**config.mk**
```make
export PLATFORM = ihp-sg13g2
export DESIGN_NAME = imem_program_loader_flat
export DESIGN_NICKNAME = d
export VERILOG_FILES = /design/src/rtl/imem_program_loader_if.sv /design/src/rtl/imem_program_loader.sv /design/src/flat_wrapper.sv
export SDC_FILE = /design/constraint.sdc
export NUM_CORES = 1
export LEC_CHECK = 0
export ABC_AREA = 1
export BUFFER_PORTS_ARGS = -buffer_cell sg13g2_buf_2
export CORE_UTILIZATION = 35
export CTS_CLUSTER_SIZE = 8
export DETAILED_ROUTE_END_ITERATION = 6
export MAX_ROUTING_LAYER = Metal4
export PLACE_DENSITY = 0.63
export SETUP_SLACK_MARGIN = 0.15
export SLEW_MARGIN = 20
export SYNTH_ARGS = -nofsm -noshare
export SYNTH_HDL_FRONTEND = slang
export SYNTH_SLANG_ARGS = --single-unit
export TNS_END_PERCENT = 50
```
**constraint.sdc**
```tcl
create_clock -name clk -period 2.75 [get_ports clk]
set_clock_uncertainty 0.05 [all_clocks]
set_input_delay 0.275 -clock clk [delete_from_list [all_inputs] [get_ports clk]]
set_output_delay 0.275 -clock clk [all_outputs]
set_load 0.01 [all_outputs]
```
**src/rtl/imem_program_loader_if.sv**
```systemverilog
// Byte-stream input and instruction-memory write port used by the program loader.
//   in_valid/in_byte/in_ready : byte stream with valid/ready handshake
//   mem_rd/mem_wn             : memory read / write enables
//   mem_address               : word address
//   mem_write_data            : instruction word to write
// master = the loader (consumes the stream, drives the memory port)
// slave  = the byte source plus the memory it writes
interface imem_program_loader_if #(
  parameter int ADDR_WIDTH = 16,
  parameter int DATA_WIDTH = 24
);
  logic                  in_valid;
  logic [7:0]            in_byte;
  logic                  in_ready;
  logic                  mem_rd;
  logic                  mem_wn;
  logic [ADDR_WIDTH-1:0] mem_address;
  logic [DATA_WIDTH-1:0] mem_write_data;

  modport master (
    input  in_valid, in_byte,
    output in_ready, mem_rd, mem_wn, mem_address, mem_write_data
  );

  modport slave (
    output in_valid, in_byte,
    input  in_ready, mem_rd, mem_wn, mem_address, mem_write_data
  );
endinterface

```
**src/rtl/imem_program_loader.sv**
```systemverilog
// Instruction-memory program loader.
// Parses a byte stream of the form
//   len[15:8] len[7:0] | w[23:16] w[15:8] w[7:0] (x len) | xor of all data bytes
// and writes each word to consecutive addresses from 0.
// Ports:
//   clk, rst_n     : clock, asynchronous active-low reset
//   start          : one-cycle pulse, begins a load when not busy
//   bus (master)   : byte stream in, memory write port out
//   busy           : load in progress, memory-port mux select
//   done / error   : sticky completion / failure flags, cleared by start
//   words_written  : number of words written in the current/last load
//
// state  | meaning
// IDLE   | waiting for start
// LEN_HI | take length high byte
// LEN_LO | take length low byte, range check
// B0..B2 | take word bytes, MSB first
// WRITE  | one-cycle memory write strobe
// CHK    | take checksum byte and compare
// DONE   | load finished with good checksum
// ERR    | length overflow or checksum mismatch
module imem_program_loader #(
  parameter int ADDR_WIDTH = 16,
  parameter int DATA_WIDTH = 24,
  parameter int MEM_DEPTH  = 2048
) (
  input  logic                  clk,
  input  logic                  rst_n,
  input  logic                  start,
  imem_program_loader_if.master bus,
  output logic                  busy,
  output logic                  done,
  output logic                  error,
  output logic [ADDR_WIDTH-1:0] words_written
);

  typedef enum logic [3:0] {
    IDLE, LEN_HI, LEN_LO, B0, B1, B2, WRITE, CHK, DONE, ERR
  } state_t;

  localparam logic [16:0] LEN_MAX = 17'(MEM_DEPTH);

  state_t                state;
  logic [7:0]            len_hi;
  logic [ADDR_WIDTH-1:0] len;
  logic [7:0]            chk;
  logic [7:0]            w_hi;
  logic [7:0]            w_mid;
  logic                  accept;
  logic [15:0]           len_next;
  logic [ADDR_WIDTH-1:0] ww_next;

  // in_ready is a pure decode of the state register, never of in_valid.
  assign bus.in_ready = (state == LEN_HI) || (state == LEN_LO) || (state == B0) ||
                        (state == B1) || (state == B2) || (state == CHK);
  assign busy         = (state != IDLE) && (state != DONE) && (state != ERR);
  assign bus.mem_rd   = 1'b0;

  assign accept   = bus.in_valid && bus.in_ready;
  assign len_next = {len_hi, bus.in_byte};
  assign ww_next  = words_written + ADDR_WIDTH'(1);

  always_ff @(posedge clk or negedge rst_n) begin
    if (!rst_n) begin
      state              <= IDLE;
      len_hi             <= '0;
      len                <= '0;
      chk                <= '0;
      w_hi               <= '0;
      w_mid              <= '0;
      bus.mem_wn         <= 1'b0;
      bus.mem_address    <= '0;
      bus.mem_write_data <= '0;
      done               <= 1'b0;
      error              <= 1'b0;
      words_written      <= '0;
    end else begin
      case (state)
        IDLE, DONE, ERR: begin
          if (start) begin
            state           <= LEN_HI;
            done            <= 1'b0;
            error           <= 1'b0;
            words_written   <= '0;
            bus.mem_address <= '0;
            chk             <= '0;
          end else begin
            state <= IDLE;
          end
        end
        LEN_HI: begin
          if (accept) begin
            len_hi <= bus.in_byte;
            state  <= LEN_LO;
          end
        end
        LEN_LO: begin
          if (accept) begin
            len <= ADDR_WIDTH'(len_next);
            if ({1'b0, len_next} > LEN_MAX) begin
              error <= 1'b1;
              state <= ERR;
            end else if (len_next == 16'd0) begin
              state <= CHK;
            end else begin
              state <= B0;
            end
          end
        end
        B0: begin
          if (accept) begin
            w_hi  <= bus.in_byte;
            chk   <= chk ^ bus.in_byte;
            state <= B1;
          end
        end
        B1: begin
          if (accept) begin
            w_mid <= bus.in_byte;
            chk   <= chk ^ bus.in_byte;
            state <= B2;
          end
        end
        B2: begin
          if (accept) begin
            bus.mem_write_data <= DATA_WIDTH'({w_hi, w_mid, bus.in_byte});
            bus.mem_wn         <= 1'b1;
            chk                <= chk ^ bus.in_byte;
            state              <= WRITE;
          end
        end
        WRITE: begin
          bus.mem_wn    <= 1'b0;
          words_written <= ww_next;
          // The address holds on the final word so it never leaves the memory range.
          if (ww_next == len) begin
            state <= CHK;
          end else begin
            bus.mem_address <= bus.mem_address + ADDR_WIDTH'(1);
            state           <= B0;
          end
        end
        CHK: begin
          if (accept) begin
            if (bus.in_byte == chk) begin
              done  <= 1'b1;
              state <= DONE;
            end else begin
              error <= 1'b1;
              state <= ERR;
            end
          end
        end
        default: state <= IDLE;
      endcase
    end
  end

endmodule

```
**src/flat_wrapper.sv**
```systemverilog
// flat-port wrapper written by rule: the top's interface ports become plain ports
module imem_program_loader_flat 
#(
  parameter int ADDR_WIDTH = 16,
  parameter int DATA_WIDTH = 24,
  parameter int MEM_DEPTH  = 2048
)
  (clk, rst_n, start, busy, done, error, words_written, bus_in_valid, bus_in_byte, bus_in_ready, bus_mem_rd, bus_mem_wn, bus_mem_address, bus_mem_write_data);
  imem_program_loader_if #(.ADDR_WIDTH(ADDR_WIDTH), .DATA_WIDTH(DATA_WIDTH)) bus_i ();
  input  logic clk;
  input  logic rst_n;
  input  logic start;
  output logic busy;
  output logic done;
  output logic error;
  output logic [ADDR_WIDTH-1:0] words_written;
  input wire logic [$bits(bus_i.in_valid)-1:0] bus_in_valid;
  input wire logic [$bits(bus_i.in_byte)-1:0] bus_in_byte;
  output wire logic [$bits(bus_i.in_ready)-1:0] bus_in_ready;
  output wire logic [$bits(bus_i.mem_rd)-1:0] bus_mem_rd;
  output wire logic [$bits(bus_i.mem_wn)-1:0] bus_mem_wn;
  output wire logic [$bits(bus_i.mem_address)-1:0] bus_mem_address;
  output wire logic [$bits(bus_i.mem_write_data)-1:0] bus_mem_write_data;
  assign bus_i.in_valid = bus_in_valid;
  assign bus_i.in_byte = bus_in_byte;
  assign bus_in_ready = bus_i.in_ready;
  assign bus_mem_rd = bus_i.mem_rd;
  assign bus_mem_wn = bus_i.mem_wn;
  assign bus_mem_address = bus_i.mem_address;
  assign bus_mem_write_data = bus_i.mem_write_data;
  imem_program_loader #(.ADDR_WIDTH(ADDR_WIDTH), .DATA_WIDTH(DATA_WIDTH), .MEM_DEPTH(MEM_DEPTH)) u_core (.clk(clk), .rst_n(rst_n), .start(start), .bus(bus_i), .busy(busy), .done(done), .error(error), .words_written(words_written));
endmodule
```
==> flow_summary.ini, run 1 <==
[floorplan]
floorplan.die.height_um = 201
core-area_um2 = 26900
core.rowCount = 43
start_util_pct = 35.8
die_area_um2 = 40400
io_pins = 74
die_x_um = 201
tap_cells = 0

[worst_setup_path]
critical_path_peak_fanout = 8
cp-end-kind = flip-flop
setup.worst_path.class = reg -> reg
reg2reg_from = u_core.words_written[1]$_DFFE_PN0P_
worst_r2r_endpoint = u_core.bus.mem_address[14]$_DFFE_PN0P_
r2r_setup_slack_ps = 410
cp_data_arrival_time_ps = 2460
reg2regPathDepth = 16
cp.required_ps = 2870
timing.critical_path.from_type = flip-flop

[clocking]
clock_tree.buffer_depth = 2
cts_tree = built
cts_root_buffer = buf_8
cts.sink_count = 111
htreeDepth = 4
numCtsBuffers = 17
clock_latency_ps = 300
cts.reportedPaths.clkPinSlew_ps = 30

[global_route]
largest_net_degree_at_the_start_of_global_routing = 17
metal2_track_utilization_from_global_routing_pct = 14.5
vias_in_the_first_global_route = 4360
grt.overflow.total = 0
metal4_use_gr_pct = 0.188
global_route_usage_over_all_layers_pct = 8.67
gr-max-usage-layer = Metal2
globalRoutemetal3Util_pct = 10.7
first_pass_grt_wire_length_mm = 29.0
initial_antenna_violation_count = 0

[outcome]
outcome = finished with violations
violated_checks = fanout limit

[synth]
synthFlopType = dfrbpq_1
yosys.area_share.simple_pct = 22.0
mux_cell_area_share_after_synthesis_pct = 3.39
synth_warnings = 1
syn_avg_cell_area_um2 = 16.2
synth_compound_area_share_pct = 8.45
mappedNetlistArea_um2 = 9640
main_combinational_cell_family_by_area_after_synthesis = simple AND/OR/NAND/NOR gates
synth_xor_xnor_area_share_pct = 3.77
netlist-cell-type-count = 27
syn_inst = 594
synth-seq-area-share_pct = 56.4
post_syn_nets = 606
synth_seq_cells = 111

[power]
design_power_total_w = 0.00621
power-per-cell-area_nw_per_um2 = 556
static-leakage-power_nw = 1050
vdd.ir_drop.worst_v = 0.0413

[timing]
clock.fmax_mhz = 428
rsz_0062_raised_after_global_routing = false
hold_slack_final_ps = 180
tightestPinTransition_ps = 363
max_slew_margin_pct = 85.5
finalWorstPathRequiredPeriod_ps = 2340
period_share_pct = 84.9
pins_over_their_fanout_limit = 1
final.setup.tns_ps = 0
timing_hold_violations_final = 0
setup_viol = 0
finalMaxSlewViolations = 0

[drt]
drt_pass1_iterations = 4
drt-vias-per-instance = 6.04
drcViolationCount = 0
detailed_route_wire_length_mm = 18.6
antenna_violating_nets_post_route = 0
drt_first_iter_violations = 189
route.detailed.wl_per_inst_um = 26.2
dr_total_vias = 4282

[place]
place_congestion = 0.654
place.port_buffers = 72
dpl.hpwl_mm = 14.3

[cells_and_area]
antennaDiodeCount = 0
multiInputGateArea_um2 = 3620
layout.filler_cells = 1620
layout.core_utilization_pct = 41.5
syn2layout_area_growth_pct = 16.0
final_nets = 722
drive_above_1_share_pct = 14.8
layout.area.seq_um2 = 5440

[min_path]
timing.hold.worst.class = in -> async

[flow_run]
max-cap-violations = 0
[placed cells by master, fill, tap and decap left out, types with 16 or more instances in the layout]
| master | netlist | final |
|---|---|---|
| buf_2 | 1 | 73 |
| nand3_1 | 26 | 26 |
| o21ai_1 | 71 | 71 |
| nor2_1 | 34 | 34 |
| mux2_1 | 18 | 18 |
| inv_1 | 65 | 66 |
| nand2_1 | 154 | 154 |
| buf_1 | 17 | 45 |
| xnor2_1 | 17 | 17 |
| buf_16 | 0 | 16 |
| dfrbpq_1 | 111 | 111 |
[timing repair]
action	CTS	global route
setup buffers	0	5
resized for setup	0	1
hold buffers	0	0
hold endpoints to repair	0	0
setup endpoints to repair	0	15
[power by group]
group / internal [W] / switching, W
Clock: 0.000872 / 0.000449
Combinational: 0.000627 / 0.000835
Sequential: 0.00311 / 0.000316
Total: 0.00461 / 0.00160
[layer usage]
layer / wire length (µm) / up-vias
Metal2: 9160 / 1957
Metal1: - / 2233
Metal3: 8830 / 92
Metal4: 601 / 0
Metal5: 0 / -
[through the flow]
step / cells / setup WS [ps] / instance area, µm²
6_report: 709 / 415 / 11200
3_5_place_dp: 686 / 259 / 10400
5_1_grt: 709 / 166 / 11200
2_1_floorplan: 594 / 747 / 9640
3_3_place_gp: 686 / 403 / 10400
4_1_cts: 704 / 234 / 11100
[critical path, cell delays in order (launching register included)]
cell      delay [ps]
dfrbpq_1         250
nand3_1          190
nor3_2           130
nand4_1          200
nor3_2           180
nand3_1          200
nor3_2           170
nand2_1          110
nand2_1           60
nand3_1           80
nand2_1           50
nand3_1           90
buf_4            100
nand2_2           70
buf_2            180
nand2_2           60
nand2_1           40
[how the worst max path moves through the flow]
stage / from / endpoint
floorplan: u_core.words_written[0]$_DFFE_PN0P_ / u_core.bus.mem_address[14]$_DFFE_PN0P_
global placement: u_core.words_written[1]$_DFFE_PN0P_ / u_core.bus.mem_address[11]$_DFFE_PN0P_
detailed placement: u_core.words_written[1]$_DFFE_PN0P_ / u_core.bus.mem_address[14]$_DFFE_PN0P_
CTS: u_core.words_written[1]$_DFFE_PN0P_ / u_core.bus.mem_address[14]$_DFFE_PN0P_
global route: u_core.words_written[1]$_DFFE_PN0P_ / u_core.bus.mem_address[8]$_DFFE_PN0P_
finish: u_core.words_written[1]$_DFFE_PN0P_ / u_core.bus.mem_address[14]$_DFFE_PN0P_
[final cells by class]
| class | count | area share (%) |
|---|---|---|
| Clock buffer | 17 | 6.70 |
| Multi-Input combinational cell | 395 | 32.4 |
| Clock inverter | 1 | 0.0487 |
| Tie cell | 1 | 0.0649 |
| Timing Repair Buffer | 119 | 8.98 |
| Inverter | 65 | 3.17 |
| Sequential cell | 111 | 48.6 |
[registers in the layout, summed over array words and instances, names as in the netlist]
register / flops
u_core.bus.mem_address: 16
u_core.bus.mem_wn: 1
u_core.bus.mem_write_data: 24
u_core.chk: 8
u_core.done: 1
u_core.error: 1
u_core.len: 16
u_core.len_hi: 8
u_core.state: 4
u_core.w_hi: 8
u_core.w_mid: 8
u_core.words_written: 16
[synthesized netlist by cell type (11+ instances only)]
master | number | area share, %
nor2_1 | 34 | 2.6
buf_1 | 17 | 1.3
nand2_2 | 11 | 1.2
dfrbpq_1 | 111 | 56
nand2_1 | 154 | 12
a21oi_1 | 12 | 1.1
xnor2_1 | 17 | 2.6
nand3_1 | 26 | 2.4
inv_1 | 65 | 3.7
nor3_1 | 15 | 1.4
o21ai_1 | 71 | 6.7
mux2_1 | 18 | 3.4
[cell families (layout without fill, tap and decap cells)]
group           Yosys count  after routing
simple gates            264            264
flops                   111            111
compound gates           88             88
buf+inv                  87            202
xor+xnor                 25             25
mux                      18             18
other cells               1              1
Note: power is estimated with default switching activity, not from simulation.
==> run 2, diff against run 1 <==
--- a/config.mk
+++ b/config.mk
@@ -11,7 +11,7 @@
 export CTS_CLUSTER_SIZE = 8
 export DETAILED_ROUTE_END_ITERATION = 6
 export MAX_ROUTING_LAYER = Metal4
-export PLACE_DENSITY = 0.63
+export PLACE_DENSITY = 0.65
 export SETUP_SLACK_MARGIN = 0.15
 export SLEW_MARGIN = 20
 export SYNTH_ARGS = -nofsm -noshare
==> constraint.sdc (replaced) <==
create_clock -name clk -period 1.9 [get_ports clk]
set_clock_uncertainty 0.05 [all_clocks]
set_input_delay 0.19 -clock clk [delete_from_list [all_inputs] [get_ports clk]]
set_output_delay 0.19 -clock clk [all_outputs]
set_load 0.01 [all_outputs]
==> flow_summary.ini, run 2 (synthesis results as in run 1) <==
[outcome]
outcome = finished with violations
violated_checks = fanout limit, setup timing

[timing]
setup_viol = 17
clock.fmax_mhz = 517
finalWorstPathRequiredPeriod_ps = 1940
rsz_0062_raised_after_global_routing = true
max_slew_margin_pct = 87.3
period_share_pct = 102
tightestPinTransition_ps = 318
timing_hold_violations_final = 0
finalMaxSlewViolations = 0
pins_over_their_fanout_limit = 1
post-route-worst-setup-slack_ps = -36.0

[worst_setup_path]
cp.buffers_inverters = 4
cp-end-kind = flip-flop
crit_chain = nand3_1 > nor3_2 > nand4_1 > nor3_2 > nand3_1 > buf_2 > nor3_2 > buf_2 > nand3_1 > nand3_1 > nand2_1 > nand3_1 > buf_2 > buf_4 > nand3_1 > nand2_1
cp.required_ps = 2030
worst_r2r_endpoint = u_core.bus.mem_address[15]$_DFFE_PN0P_
critical_path_peak_fanout = 8
cp_top_family = simple AND/OR/NAND/NOR gates
worst_path_most_repeated_cell = nand3_1
reg2reg_from = u_core.words_written[0]$_DFFE_PN0P_
reg2regPathDepth = 16
timing.critical_path.from_type = flip-flop
critical-path-max-stage-delay_ps = 190
worst_path_max_delay_cell = dfrbpq_2
startpoint = u_core.words_written[0]$_DFFE_PN0P_
cp_data_arrival_time_ps = 2060
r2r_setup_slack_ps = -40
setup.worst_path.class = reg -> reg

[global_route]
grt.overflow.total = 0
first_pass_grt_wire_length_mm = 29.5
initial_antenna_violation_count = 0
vias_in_the_first_global_route = 4531
largest_net_degree_at_the_start_of_global_routing = 17
global_route_usage_over_all_layers_pct = 8.82

[power]
static-leakage-power_nw = 1010
vdd.ir_drop.worst_v = 0.0252
power-per-cell-area_nw_per_um2 = 789

[drt]
dr_total_vias = 4261
drt_pass1_iterations = 4
detailed_route_wire_length_mm = 18.4
drcViolationCount = 0
dr_wl_metal4_um = 372
route.detailed.wl_per_inst_um = 23.9
drt-vias-per-instance = 5.53
wl_metal2_mm = 9.11
drt_first_iter_violations = 149
antenna_violating_nets_post_route = 0
metal3WireLength_mm = 8.97

[min_path]
timing.hold.worst.start = bus_in_byte[0]
hold-path-cell-count = 3
timing.hold.worst.class = in -> reg
hold_end = u_core.chk[0]$_DFFE_PN0P_

[place]
place.port_buffers = 72
detailedPlace.worstSlack_ps = -176
dpl.hpwl_mm = 14.2
place_congestion = 0.656

[flow_run]
max-cap-violations = 0

[cells_and_area]
antennaDiodeCount = 0
max_flop_register = u_core.bus.mem_write_data
final_cell_mix = nand2_1 (150), dfrbpq_1 (109), buf_1 (94)
final_nets = 770
syn2layout_area_growth_pct = 21.8
drive_above_1_share_pct = 16.7
final_common_cell = nand2_1
layout.core_utilization_pct = 43.6
largest_reg_flops = 24

[clocking]
cts_root_buffer = buf_8
htreeDepth = 4
cts_tree = built
cts.reportedPaths.clkPinSlew_ps = 30
clock_tree.buffer_depth = 2
numCtsBuffers = 17
cts.sink_count = 111
clock_latency_ps = 300

[floorplan]
floorplan.die.height_um = 201
die_area_um2 = 40400
core-area_um2 = 26900
start_util_pct = 35.8
core.rowCount = 43
io_pins = 74
tap_cells = 0
die_x_um = 201
## run 2: changes by cell type in the layout (fill, tap and decap cells not counted), moves of 2 or more
cell	previous run	this run
buf_1	45	94
buf_2	73	82
nand2_1	154	150
nand2_2	11	15
buf_8	1	4
dfrbpq_1	111	109
dfrbpq_2	0	2
nor2_1	34	32
nor2_2	0	2
nor2b_1	5	3
nor2b_2	0	2
## run 2: timing repair
item,CTS,global route
pin swaps,7,6
endpoints found under the setup margin,17,30
gates cloned,0,0
resized for setup,12,8
setup buffers,6,2
hold buffers,0,0
## run 2: area by class of cell
type                            count  area, µm²
Timing Repair Buffer              167       1420
Clock buffer                       31        851
Tie cell                            1       7.26
Fill cell                        1634      15200
Sequential cell                   111       5440
Clock inverter                      1       5.44
Inverter                           65        354
Multi-Input combinational cell    395       3660
## run 2: worst register-to-register path, delay by kind of cell (launching register included)
family        cells  stage delay (ps)
flops             1              190
simple gates     12             1140
buf+inv           4              430
## run 2: routing by layer
metal	share of wire, %	track usage, %
Metal3	49	11.3
Metal2	49	14.5
Metal4	2.0	0
Metal5	0	-
## run 2: worst max-delay path by stage
stage | cells after the start | to
5_1_grt | 22 | u_core.bus.mem_address[15]$_DFFE_PN0P_
3_5_place_dp | 20 | u_core.bus.mem_address[0]$_DFFE_PN0P_
6_report | 16 | u_core.bus.mem_address[15]$_DFFE_PN0P_
4_1_cts | 17 | u_core.bus.mem_address[14]$_DFFE_PN0P_
3_3_place_gp | 20 | u_core.bus.mem_address[15]$_DFFE_PN0P_
2_1_floorplan | 15 | u_core.bus.mem_address[14]$_DFFE_PN0P_
## run 2: through the flow
step,setup TNS [ps],hold WS (ps),instances,total power (W),instance area (µm²)
4_1_cts,-824,89.8,769,0.00933,11700
2_1_floorplan,-774,218,594,0.00628,9640
5_1_grt,-3970,82.7,771,0.00980,11700
6_report,-389,99.1,771,0.00926,11700
3_3_place_gp,-2860,227,731,0.00720,10800
3_5_place_dp,-2760,230,731,0.00725,10800
## run 2: where the power goes
| group | switching, W | internal [W] |
|---|---|---|
| registers | 0.000400 | 0.00451 |
| logic | 0.00129 | 0.00105 |
| clock network | 0.000670 | 0.00134 |
| total | 0.00236 | 0.00690 |
==> run 3, diff against run 2 <==
--- a/config.mk
+++ b/config.mk
@@ -7,11 +7,13 @@
 export LEC_CHECK = 0
 export ABC_AREA = 1
 export BUFFER_PORTS_ARGS = -buffer_cell sg13g2_buf_2
-export CORE_UTILIZATION = 35
+export CELL_PAD_IN_SITES_DETAIL_PLACEMENT = 1
+export CELL_PAD_IN_SITES_GLOBAL_PLACEMENT = 2
+export CORE_UTILIZATION = 34
 export CTS_CLUSTER_SIZE = 8
 export DETAILED_ROUTE_END_ITERATION = 6
 export MAX_ROUTING_LAYER = Metal4
-export PLACE_DENSITY = 0.65
+export PLACE_DENSITY = 0.86
 export SETUP_SLACK_MARGIN = 0.15
 export SLEW_MARGIN = 20
 export SYNTH_ARGS = -nofsm -noshare
==> flow_summary.ini, run 3 (synthesis results as in run 1) <==
[outcome]
outcome = finished with violations
violated_checks = fanout limit, setup timing

[cells_and_area]
final_cell_mix = nand2_1 (139), dfrbpq_1 (108), buf_1 (94)
final_common_cell = nand2_1
post-route-cell-area_um2 = 11900
largest_reg_flops = 24
syn2layout_area_growth_pct = 23.2
max_flop_register = u_core.bus.mem_write_data
drive_above_1_share_pct = 18.9
layout.filler_cells = 1967
final_nets = 772
antennaDiodeCount = 0

[worst_setup_path]
worst_path_most_repeated_cell = nand3_1
critical_path_peak_fanout = 7
cp.required_ps = 2030
startpoint = u_core.words_written[0]$_DFFE_PN0P_
critical-path-max-stage-delay_ps = 190
worst_r2r_endpoint = u_core.bus.mem_address[4]$_DFFE_PN0P_
cp-end-kind = flip-flop
reg2regPathDepth = 16
reg2reg_from = u_core.words_written[0]$_DFFE_PN0P_
crit_chain = nand3_1 > nor3_2 > nand4_1 > nor3_2 > nand3_1 > nor3_2 > buf_1 > nand3_1 > nand3_1 > nand2_1 > nand3_1 > buf_4 > nand2_2 > buf_8 > nand2_1 > nand2_1
cp_data_arrival_time_ps = 2140
r2r_setup_slack_ps = -110
setup.worst_path.class = reg -> reg
worst_path_max_delay_cell = dfrbpq_2
cp-endpoint = u_core.bus.mem_address[4]$_DFFE_PN0P_
timing.critical_path.from_type = flip-flop

[drt]
drt_first_iter_violations = 184
drt_pass1_iterations = 4
dr_wl_metal4_um = 249
drt-vias-per-instance = 5.75
wl_metal2_mm = 11.6
dr.max_layer_used = Metal4
antenna_violating_nets_post_route = 0
dr_total_vias = 4442
drcViolationCount = 0
route.detailed.wl_per_inst_um = 26.7
metal3WireLength_mm = 8.78
detailed_route_wire_length_mm = 20.6

[timing]
clock.fmax_mhz = 497
post-route-worst-setup-slack_ps = -111
setup_viol = 17
timing_hold_violations_final = 0
max_slew_margin_pct = 86.1
tightestPinTransition_ps = 347
period_share_pct = 106
finalWorstPathRequiredPeriod_ps = 2010
finalMaxSlewViolations = 0
pins_over_their_fanout_limit = 1
rsz_0062_raised_after_global_routing = true

[floorplan]
io_pins = 74
die_area_um2 = 41400
tap_cells = 0
start_util_pct = 34.5
core-area_um2 = 27900
core.rowCount = 44
floorplan.die.height_um = 203
die_x_um = 203

[power]
static-leakage-power_nw = 997
power-per-cell-area_nw_per_um2 = 791
vdd.ir_drop.worst_v = 0.0111

[global_route]
global_route_usage_over_all_layers_pct = 9.45
first_pass_grt_wire_length_mm = 32.4
initial_antenna_violation_count = 0
largest_net_degree_at_the_start_of_global_routing = 17
grt.overflow.total = 0
vias_in_the_first_global_route = 4860

[place]
detailedPlace.worstSlack_ps = -188
place.port_buffers = 72
dpl.hpwl_mm = 16.0
placedInstanceArea_um2 = 10800
place_congestion = 0.618

[clocking]
clock_latency_ps = 310
cts.sink_count = 111
cts_hold_buf = 0
cts_root_buffer = buf_8
numCtsBuffers = 17
clock_tree.buffer_depth = 2
cts_tree = built
htreeDepth = 4
cts.reportedPaths.clkPinSlew_ps = 30

[flow_run]
max-cap-violations = 0

[min_path]
timing.hold.worst.class = in -> async
run 3: how the worst min path moves through the flow:
stage,start,end,slack [ps],depth (start not counted)
floorplan,u_core.w_hi[0]$_DFFE_PN0P_,u_core.w_hi[0]$_DFFE_PN0P_,220,2
global route,rst_n,u_core.len_hi[3]$_DFFE_PN0P_,80,1
finish,rst_n,u_core.len_hi[3]$_DFFE_PN0P_,70,1
detailed placement,u_core.len[5]$_DFFE_PN0P_,u_core.len[5]$_DFFE_PN0P_,230,2
CTS,rst_n,u_core.len_hi[3]$_DFFE_PN0P_,60,1
global placement,u_core.len_hi[4]$_DFFE_PN0P_,u_core.len_hi[4]$_DFFE_PN0P_,230,2
run 3: through the flow:
stage | total power [W] | setup TNS (ps) | util (%) | cells | hold slack (ps)
after floorplan | 0.00628 | -774 | - | 594 | 218
after global placement | 0.00722 | -1750 | 38.6 | 731 | 230
after detailed placement | 0.00734 | -2640 | 38.6 | 731 | 233
after CTS | 0.00945 | -1610 | 42.3 | 769 | 59.1
after global routing | 0.00991 | -4030 | 42.5 | 773 | 75.0
final | 0.00939 | -1480 | 42.5 | 773 | 74.8
run 3: repair_timing:
action / in CTS / in global routing
gates resized for setup: 25 / 11
endpoints found under the setup margin: 17 / 20
pin swaps: 19 / 10
setup buffers: 6 / 4
run 3: worst max-delay path, delay by kind of cell (launching register included):
kind          cells  cell delay [ps]
buf+inv           3              340
simple gates     13             1330
flops             1              190
run 3: power by group:
| group | total [W] | switching, W | internal, W |
|---|---|---|---|
| registers | 0.00494 | 0.000427 | 0.00451 |
| logic | 0.00242 | 0.00136 | 0.00106 |
| clock network | 0.00203 | 0.000681 | 0.00135 |
| total | 0.00939 | 0.00247 | 0.00692 |
run 3: layout make-up:
type	instances	area, µm²	area share [%]
Sequential cell	111	5440	45.9
Multi-Input combinational cell	395	3710	31.2
Timing Repair Buffer	169	1510	12.7
Tie cell	1	7.26	0.0611
Clock inverter	1	5.44	0.0459
Inverter	65	354	2.98
Clock buffer	31	851	7.17
run 3: metal layers:
layer | track usage (%) | vias to the layer above
Metal5 | - | -
Metal4 | 0 | 0
Metal3 | 10.5 | 38
Metal2 | 17.6 | 2060
Metal1 | - | 2344
